`config.mk`:
```
export PLATFORM = asap7
export DESIGN_NAME = ram_scanner
export DESIGN_NICKNAME = d
export VERILOG_FILES = /design/src/rtl/ram_scanner.sv
export SDC_FILE = /design/constraint.sdc
export NUM_CORES = 1
export LEC_CHECK = 0
export BUFFER_PORTS_ARGS = -buffer_cell BUFx2_ASAP7_75t_R
export CAP_MARGIN = 10
export CORE_ASPECT_RATIO = 2
export CORE_MARGIN = 0.75
export CORE_UTILIZATION = 60
export CORNER = WC
export CTS_BUF_LIST = BUFx8_ASAP7_75t_R
export DETAILED_ROUTE_END_ITERATION = 16
export PLACE_DENSITY = 0.89
export SYNTH_ARGS = -nofsm -noshare
export SYNTH_HDL_FRONTEND = slang
export SYNTH_SLANG_ARGS = --single-unit
```
`constraint.sdc`:
```
# times in ps, capacitances in fF
create_clock -name i_clk -period 858 [get_ports i_clk]
set_input_delay 171.6 -clock i_clk [delete_from_list [all_inputs] [get_ports i_clk]]
set_output_delay 171.6 -clock i_clk [all_outputs]
set_load 10 [all_outputs]
```
`src/rtl/ram_scanner.sv`:
```
// ram_scanner: read-side sequencer for the masked-write voice/parameter RAM.
// On each sample tick it sweeps RAM addresses 0..LAST_ADDR and streams every
// entry, tagged with its address, to the synthesis pipeline over valid/ready.
// The RAM read is combinational: o_ram_addr is driven from the registered
// pointer and the returned data is captured in the output register.
//
// Ports:
//   i_clk, i_reset_n  clock, asynchronous active-low reset
//   i_start           sample-tick pulse; starts a sweep when idle
//   o_ram_addr        RAM read address (= internal pointer)
//   i_ram_dout        RAM read data, combinational from o_ram_addr
//   o_data, o_addr    output entry and the address it came from
//   o_last            beat is from LAST_ADDR
//   o_valid, i_ready  output handshake
//   o_busy            sweep in progress
//   o_done            one-cycle pulse: sweep complete, all beats accepted
//   o_overrun         one-cycle pulse: i_start arrived while busy
module ram_scanner #(
  parameter int ADDR_WIDTH = 8,
  parameter int DATA_WIDTH = 8,
  parameter int LAST_ADDR  = (1 << ADDR_WIDTH) - 1,
  parameter bit SKIP_ZERO  = 1'b0
) (
  input  logic                  i_clk,
  input  logic                  i_reset_n,
  input  logic                  i_start,
  output logic [ADDR_WIDTH-1:0] o_ram_addr,
  input  logic [DATA_WIDTH-1:0] i_ram_dout,
  output logic [DATA_WIDTH-1:0] o_data,
  output logic [ADDR_WIDTH-1:0] o_addr,
  output logic                  o_last,
  output logic                  o_valid,
  input  logic                  i_ready,
  output logic                  o_busy,
  output logic                  o_done,
  output logic                  o_overrun
);

  localparam logic [ADDR_WIDTH-1:0] LAST = ADDR_WIDTH'(LAST_ADDR);

  typedef enum logic [1:0] {IDLE, SCAN, DRAIN} state_t;

  state_t                state, state_nx;
  logic [ADDR_WIDTH-1:0] ptr, ptr_nx;
  logic [DATA_WIDTH-1:0] data_nx;
  logic [ADDR_WIDTH-1:0] addr_nx;
  logic                  last_nx, valid_nx, done_nx, overrun_nx;
  logic                  load_ok, at_last, skip;

  // State and datapath registers
  always_ff @(posedge i_clk or negedge i_reset_n) begin
    if (!i_reset_n) begin
      state     <= IDLE;
      ptr       <= '0;
      o_data    <= '0;
      o_addr    <= '0;
      o_last    <= 1'b0;
      o_valid   <= 1'b0;
      o_done    <= 1'b0;
      o_overrun <= 1'b0;
    end else begin
      state     <= state_nx;
      ptr       <= ptr_nx;
      o_data    <= data_nx;
      o_addr    <= addr_nx;
      o_last    <= last_nx;
      o_valid   <= valid_nx;
      o_done    <= done_nx;
      o_overrun <= overrun_nx;
    end
  end

  // Next-state and next-datapath logic
  always_comb begin
    state_nx   = state;
    ptr_nx     = ptr;
    data_nx    = o_data;
    addr_nx    = o_addr;
    last_nx    = o_last;
    valid_nx   = o_valid;
    done_nx    = 1'b0;
    overrun_nx = 1'b0;
    case (state)
      IDLE: begin
        if (i_start) begin
          ptr_nx   = '0;
          state_nx = SCAN;
        end
      end
      SCAN: begin
        overrun_nx = i_start;
        if (load_ok) begin
          // A skipped entry still consumes the load slot, which retires any
          // previously accepted beat, so valid simply drops.
          if (skip) begin
            valid_nx = 1'b0;
          end else begin
            data_nx  = i_ram_dout;
            addr_nx  = ptr;
            last_nx  = at_last;
            valid_nx = 1'b1;
          end
          if (at_last) begin
            state_nx = DRAIN;
          end else begin
            ptr_nx = ptr + ADDR_WIDTH'(1);
          end
        end
      end
      DRAIN: begin
        overrun_nx = i_start;
        if (load_ok) begin
          valid_nx = 1'b0;
          done_nx  = 1'b1;
          state_nx = IDLE;
        end
      end
      default: state_nx = IDLE;
    endcase
  end

  // Combinational outputs and qualifiers
  always_comb begin
    o_ram_addr = ptr;
    o_busy     = (state != IDLE);
    load_ok    = !o_valid || i_ready;
    at_last    = (ptr == LAST);
    skip       = SKIP_ZERO && (i_ram_dout == '0);
  end

endmodule

```
==> metrics.txt, run 1 <==
cell taking the most area after synthesis=DFFASRHQNx1; nets@finish=228; post-synth cell types=25; crit path DAT=317 ps; post-cts repair resize count=0; Top-Level Pins=41; top sig layer=M5; Slew Viols, Final=0; wire length of the first global-routing pass=687 um; RSZ-0062 raised after global routing=no; worst flop-to-flop path endpoint=o_ram_addr[7]; Layout area overhead=29.0%; Area contributors post-synth=DFFASRHQNx1 (53%), INVx1 (6.1%), AND2x2 (5.3%), AO21x1 (4.9%), OA21x2 (3.8%); Setup TNS Final=0 ps; Hold Worst Slack=83.6 ps; Die Wd=5.73 um; largest net degree at the start of global routing=31; Clock Skews=2.80 ps; Seq/Total Area, Yosys=53.0%; grt ovf=0; WHS Endpoint=o_addr[7]; Hold Path Stages=1; YS warnings=1; reg-to-reg slack, setup=375 ps; wire per inst=1.48 um; Total GRT Usage=9.39%; HP Class=reg2reg; clock buffer depth=2; First-pass DRT Iterations=4; area of placed instances=26.6 sq um; worst-margin pin slew=195 ps; # clock sinks=30; Final setup viols=0; Cell Area, Synth=21.5 sq um; ANT cells=0; Gate Count Post-Synth=149; Clock power frac=13.3%; post-synthesis compound-gate area fraction=17.5%; Initial Util=60.9%; CP Cell Sequence=INVx1 -> BUFx2; R2R depth=4; Critical Path Slowest Stage Cell=DFFASRHQNx1; fin worst setup slack=369 ps; Sequential Area=11.4 sq um; P_sw=0.105 mW; dpl cells=271; M2 wire length=119 um; Die H=9.96 um; Hold Crit Start=o_addr[7]; worst flop-to-flop path startpoint=o_ram_addr[0]; Final period util=57.0%; Clk pin slew, worst setup/hold paths=21 ps; final WL=413 um; hpwl dp=315 um; internal power=0.106 mW; Yosys top cell area share=53.0%; simple-gate share of the synthesized area=19.3%; worst-skew pair later-pin latency=66 ps; placer congestion estimate=0.552; Max Fclk=2050 MHz; Crit. End Element=output port; multi-input logic area=7.90 sq um; M4 Wirelength=28 um; PortBufs=40; dpl ws=384 ps; critical path's largest stage delay=127 ps; Max VDD drop=2.50 mV; Rows=31; layout cell share with drive strength beyond 1=35.0%; Fin. Hold Viols=0; core region area=35.3 sq um; Pwr Density=7630 mW/mm^2; DRT iter0 DRCs=31; # fillers=166; non-filler cells, final=279; critical path launch point type=flop; Combinational Power Share=57.4%; vias=1553; M3 routed WL=243 um; WS Path Type=reg2out; CTS tree=done; number of global-route vias before repair=1624; postcts setup bufs=0; cts bufs inserted=5; xor/xnor share of the synthesized area=0%; Slew Limit Headroom=39.1%; sequential share of power=29.3%; Design Area, Final=27.7 sq um; Synth Area per Inst=0.144 sq um; ANT nets after route=0; LEAKAGE=249 nW; DR vias/cell=5.57; H-tree depth=2; # DRC=0; most common cell after layout, fill and taps aside=BUFx2; Period minus WS final=489 ps; Total Die Area=57.0 sq um; largest family of logic cells by synthesized area=simple AND/OR/NAND/NOR gates; Max Cap Viol=0; post-synthesis adder-cell area fraction=0%; Worst Path Max Fanout=6; most frequent cells in the layout=BUFx2 (40), INVx1 (30), DFFASRHQNx1 (30), TIEHIx1 (30), AND2x2 (13); flop and latch count out of synthesis=30; cts hold-fix bufs=0; clk root buf=BUFx8; status=finished, final reports clean; Worst EP required=686 ps; net switching share of the total power=49.5%
## registers in the layout, summed over array words and instances (netlist names)
| register | cells |
|---|---|
| o_last | 1 |
| o_ram_addr | 8 |
| o_done | 1 |
| o_data | 8 |
| state | 2 |
| o_overrun | 1 |
| o_valid | 1 |
| o_addr | 8 |
## power groups by stage
stage                     registers [mW]  clock network, mW  logic (mW)
after floorplan                   0.0595                  0       0.106
after global placement            0.0620                  0       0.119
after detailed placement          0.0625                  0       0.121
after CTS                         0.0619             0.0282       0.121
after global routing              0.0629             0.0293       0.125
final                             0.0619             0.0280       0.121
## metal layers
layer,vias up,GRT usage [%]
M7,-,0
M6,0,0
M5,0,4.35
M4,32,2.21
M3,104,22.4
M2,836,16.2
M1,581,-
## synthesized netlist by cell type (all sizes together)
cell and instances:
AND3 6, NOR3 1, AO221 5, OR3 4
AO21 12, AND2 13, OR2 1, NOR2 7
NAND2 8, AO211 1, OR4 2, BUF 9
TIEHI 1, AND4 1, AOI21 3, AND5 1
DFFASRHQN 30, OA21 8, OAI21 2, INV 30
OA211 3, OR5 1
## critical path: cells and delay by family (launching register included)
| family | cells | cell delay (ps) |
|---|---|---|
| DFF | 1 | 127 |
| buffers and inverters | 2 | 124 |
## worst max-delay path by stage
stage | startpoint | to | slack, ps | depth (start not counted)
after floorplan | o_ram_addr[0] | state[0] | 407 | 6
after global placement | o_ram_addr[0] | o_ram_addr[1] | 393 | 4
after detailed placement | o_ram_addr[0] | o_ram_addr[7] | 384 | 4
after CTS | o_ram_addr[5] | o_ram_addr[5] | 369 | 2
after global routing | o_ram_addr[5] | o_ram_addr[5] | 359 | 2
final | o_ram_addr[5] | o_ram_addr[5] | 369 | 2
## cell type report
| cell class | count | share of cell area [%] |
|---|---|---|
| Sequential cell | 30 | 41.1 |
| Multi-Input combinational cell | 79 | 28.5 |
| Timing Repair Buffer | 40 | 10.5 |
| Tap cell | 62 | 6.53 |
| Inverter | 30 | 4.74 |
| Tie cell | 30 | 4.74 |
| Clock buffer | 5 | 3.16 |
| Clock inverter | 3 | 0.685 |
## kinds of logic after synthesis
logic type / count (synthesis)
AOI/OAI and AO/OA: 34
buffers and inverters: 39
DFF: 30
other: 1
and+or+nand+nor: 45
## per-stage QoR
stage	utilization, %	power [mW]
after floorplan	-	0.165
after global placement	75.5	0.181
after detailed placement	75.5	0.183
after CTS	78.5	0.211
after global routing	78.5	0.217
final	78.5	0.211
(Power assumes the default switching activity.)
==> inputs of run 2 (changes only) <==
Settings changed: ABC_AREA set to 1, CORE_UTILIZATION 60 to 50, PLACE_DENSITY 0.89 to 0.79.
Clock period 858 ps to 418 ps, I/O delays scaled along.
==> run 2 against run 1 <==
  * Sequential share of layout area decreased by 3.5 points
  * Die area increased by 22%
  * Largest power group unchanged
  * Critical path depth increased by 1
  * Count of clock-buffer cells in the layout unchanged
  * Core utilization decreased by 11 points
  * Highest routed layer unchanged
==> metrics.txt, run 2 <==
status=finished, final reports clean; DR vias/cell=4.89; Hold Worst Slack=48.7 ps; Synth Area per Inst=0.139 sq um; Seq/Total Area, Yosys=49.8%; most frequent cell after synthesis=INVx1; Die H=11.1 um; HP Class=in2reg; ANT nets after route=0; Max VDD drop=5.42 mV; layout cell share with drive strength beyond 1=28.0%; largest net degree at the start of global routing=31; Tot Pwr=0.353 mW; Pwr Density=11700 mW/mm^2; cell taking the most area after synthesis=DFFASRHQNx1; Final period util=95.9%; placer congestion estimate=0.472; DRT iter0 DRCs=28; post-synthesis compound-gate area fraction=17.1%; Async S/R FF share, synth=100%; Total Die Area=69.4 sq um; most common cell after layout, fill and taps aside=BUFx2; xor/xnor share of the synthesized area=0%; Layout area overhead=32.7%; synth cell count leaders=INVx1 (34), DFFASRHQNx1 (30), NOR2x1 (28), AO21x1 (15), OAI21x1 (15); Max Fclk=2500 MHz; nets@finish=255; flop and latch count out of synthesis=30; number of global-route vias before repair=1541; CTS tree=done; wire per inst=1.22 um; clk root buf=BUFx8; LEAKAGE=282 nW; core region area=44.9 sq um; Gate Count Post-Synth=164; dpl ws=35.1 ps; # clock sinks=30; Worst Path Max Fanout=4; fin worst setup slack=17.3 ps; final WL=381 um; Setup TNS Final=0 ps; clock buffer depth=2; non-filler cells, final=313; dpl cells=306; Period minus WS final=401 ps; hpwl dp=295 um; cts bufs inserted=5; post-cts repair resize count=0; Rows=35; worst-skew pair later-pin latency=65 ps; grt ovf=0; # DRC=0; Slew Viols, Final=0; WS Path Type=reg2out; Worst EP required=334 ps; Die Wd=6.28 um; worst-margin pin slew=203 ps; postcts setup bufs=0; M2 wire length=122 um; Final setup viols=0; Crit. End Element=output port; YS warnings=1; critical path launch point type=flop; crit path DAT=317 ps; M4 Wirelength=25 um; wire length of the first global-routing pass=655 um; post-synthesis adder-cell area fraction=0%; post-synth cell types=19; ANT cells=0; Initial Util=50.8%; most frequent cells in the layout=BUFx2 (45), INVx1 (34), DFFASRHQNx1 (30), TIEHIx1 (30), NOR2x1 (28); First-pass DRT Iterations=3; Max Cap Viol=0; simple-gate share of the synthesized area=24.8%; largest family of logic cells by synthesized area=simple AND/OR/NAND/NOR gates; Clock Skews=2.27 ps; Post-synth top flop=DFFASRHQNx1; Slew Limit Headroom=36.5%; PortBufs=40; Fin. Hold Viols=0; RSZ-0062 raised after global routing=no; Total GRT Usage=7.32%; M3 routed WL=206 um; Top-Level Pins=41; Clk pin slew, worst setup/hold paths=20 ps; Yosys top cell area share=49.8%; Cell Area, Synth=22.8 sq um; cts hold-fix bufs=0; vias=1530; H-tree depth=2; Area contributors post-synth=DFFASRHQNx1 (50%), NOR2x1 (11%), OAI21x1 (7.7%), INVx1 (6.5%), AO21x1 (5.8%)
-- run 2: kinds of logic (layout without fill, tap and decap cells) --
group	after synthesis	in the layout
other	1	30
buffers and inverters	39	89
DFF	30	30
AOI/OAI and AO/OA	37	37
and+or+nand+nor	57	57
-- run 2: worst paths after layout --
| path | end | startpoint | slack (ps) | cells after the start |
|---|---|---|---|---|
| max | o_busy | state[1] | 17 | 3 |
| min | o_data[2] | i_ram_dout[2] | 49 | 2 |
| max reg2reg | o_addr[0] | state[1] | 33 | 5 |
| min reg2reg | o_valid | o_valid | 98 | 1 |
| max in group asynchronous | o_addr[3] | i_reset_n | 320 | 1 |
| min in group asynchronous | o_data[3] | i_reset_n | 56 | 1 |
-- run 2: routing by layer --
layer	vias up	share of wire, %	GRT usage [%]
M4	31	6.6	2.08
M7	-	0	0
M5	0	6.8	4.09
M2	804	32	13.4
M6	0	0	0
M3	70	54	16.0
M1	625	-	-
-- run 2: where the power goes --
group          internal [mW]  switching (mW)  leakage (nW)
Sequential            0.0838          0.0143          64.4
Clock                 0.0327          0.0230          17.9
Combinational         0.0577           0.141           200
Total                  0.174           0.178           282
-- run 2: worst max-delay path, cell delays in order, from the launching register on --
cell and delay [ps]:
DFFASRHQNx1 118, AND2x2 60, INVx1 16, BUFx2 57
-- run 2: metrics by stage --
stage	util, %	instance area [sq um]
2_1_floorplan	-	24.1
3_3_place_gp	65.2	29.3
3_5_place_dp	65.2	29.3
4_1_cts	67.4	30.3
5_1_grt	67.4	30.3
6_report	67.4	30.3
-- run 2: area by class of cell --
type | instances | area, sq um
Clock inverter | 2 | 0.117
Clock buffer | 5 | 0.875
Tap cell | 70 | 2.04
Sequential cell | 30 | 11.4
Multi-Input combinational cell | 94 | 9.56
Tie cell | 30 | 1.31
Timing Repair Buffer | 46 | 3.37
Fill cell | 248 | 14.6
Inverter | 36 | 1.62
==> inputs of run 3 (changes only) <==
Settings changed: CTS_CLUSTER_DIAMETER set to 20, SETUP_SLACK_MARGIN set to 50.0.
==> run 3 against run 2 <==
  * Clock skew increased by 0.66 ps
  * Die area unchanged
  * Global-route usage increased by 0.25 points
  * Maximum frequency increased by 8.1%
  * Critical path type unchanged
  * Largest cell class unchanged
==> metrics.txt, run 3 (synthesis results as in run 2) <==
number of global-route vias before repair=1604; Crit. End Element=output port; largest net degree at the start of global routing=31; Final setup viols=0; R2R depth=6; worst flop-to-flop path endpoint=o_addr[0]; cts bufs inserted=5; crit path DAT=287 ps; clk root buf=BUFx8; dpl cells=307; worst flop-to-flop path startpoint=state[1]; clock buffer depth=2; Clock Skews=2.93 ps; CP top delay family=flip-flops; Slew Limit Headroom=37.7%; ANT cells=0; PortBufs=40; Hold Worst Slack=49.0 ps; Critical Path Slowest Stage Cell=DFFASRHQNx1; # clock sinks=30; Critical path buffers and inverters=3; Hold Crit Start=i_ram_dout[2]; wire per inst=1.22 um; Tot Pwr=0.386 mW; critical path's largest stage delay=100 ps; Clk pin slew, worst setup/hold paths=20 ps; Die H=11.1 um; fin worst setup slack=47.3 ps; # DRC=0; Initial Util=50.8%; worst-skew pair later-pin latency=66 ps; vias=1595; Period minus WS final=371 ps; Worst Path Max Fanout=4; Worst EP required=334 ps; First-pass DRT Iterations=3; most frequent cells in the layout=BUFx2 (42), INVx1 (31), DFFASRHQNx1 (30), TIEHIx1 (30), NOR2x1 (26); final WL=396 um; hpwl dp=299 um; dpl ws=34.9 ps; Setup TNS Final=0 ps; HP Class=in2reg; Rows=35; Max Fclk=2700 MHz; wire length of the first global-routing pass=669 um; ANT nets after route=0; Design Area, Final=32.1 sq um; post-route core utilization=71.6%; grt ovf=0; status=finished, final reports clean; RSZ-0062 raised after global routing=yes; Sequential Area=11.4 sq um; Max VDD drop=6.80 mV; Pwr Density=12000 mW/mm^2; # fillers=257; Die Wd=6.28 um; area of placed instances=29.4 sq um; Total Die Area=69.4 sq um; H-tree depth=2; Top-Level Pins=41; Final period util=88.7%; Max Cap Viol=0; core region area=44.9 sq um; CP Cell Sequence=BUFx3 -> AND2x4 -> INVx2 -> BUFx6f; Slew Viols, Final=0; placer congestion estimate=0.460; layout cell share with drive strength beyond 1=33.3%; non-filler cells, final=325; Fin. Hold Viols=0; worst-margin pin slew=199 ps; CTS tree=done; nets@finish=266; multi-input logic area=9.74 sq um; LEAKAGE=328 nW; WS Path Type=reg2out; reg-to-reg slack, setup=66 ps; Total GRT Usage=7.57%; DRT iter0 DRCs=25; Hold Path Stages=2; most common cell after layout, fill and taps aside=BUFx2; critical path launch point type=flop; DR vias/cell=4.91; WHS Endpoint=o_data[2]; Layout area overhead=40.8%
-- run 3: changes by cell type in the layout (fill, tap and decap cells not counted), sizes merged --
cell	delta
BUF	+14
INV	-2
-- run 3: repair_timing --
| action | 4_1_cts | 5_1_grt |
|---|---|---|
| setup endpoints to repair | 18 | 15 |
| resized for setup | 19 | 6 |
| pin swaps | 1 | 1 |
| hold buffers | 0 | 0 |
| gates cloned | 0 | 0 |
| setup buffers | 5 | 5 |
-- run 3: metal layers --
metal	wire length [um]	global-route usage, %	up-vias
M7	0	0	-
M6	0	0	0
M5	27	4.33	0
M4	23	2.31	32
M3	217	16.7	70
M2	128	13.6	845
M1	-	-	648
-- run 3: how the worst max path moves through the flow --
| stage | endpoint | slack [ps] | start | cells after the start |
|---|---|---|---|---|
| floorplan | o_ram_addr[3] | 4 | state[0] | 7 |
| global placement | o_addr[0] | 42 | state[1] | 5 |
| detailed placement | o_addr[0] | 35 | state[1] | 5 |
| CTS | o_busy | 47 | state[0] | 4 |
| global route | o_busy | 40 | state[0] | 4 |
| finish | o_busy | 47 | state[0] | 4 |
-- run 3: worst reg2reg max path, stage by stage, from the launching register on --
cell and delay, ps:
DFFASRHQNx1 105, BUFx3 43, NAND2x2 21, NOR2x2 25, BUFx4f 54, NAND2x1 36
OA21x2 38
-- run 3: power breakdown --
group | switching [mW] | internal [mW]
combinational | 0.146 | 0.0691
sequential | 0.0135 | 0.0838
clock | 0.0226 | 0.0504
total | 0.182 | 0.203
-- run 3: area by class of cell --
type | instances | area share [%]
sequential | 30 | 35.4
multi-input combinational | 94 | 30.3
timing repair buffer | 57 | 14.3
tap | 70 | 6.35
inverter | 36 | 5.17
clock buffer | 8 | 4.36
tie | 30 | 4.08
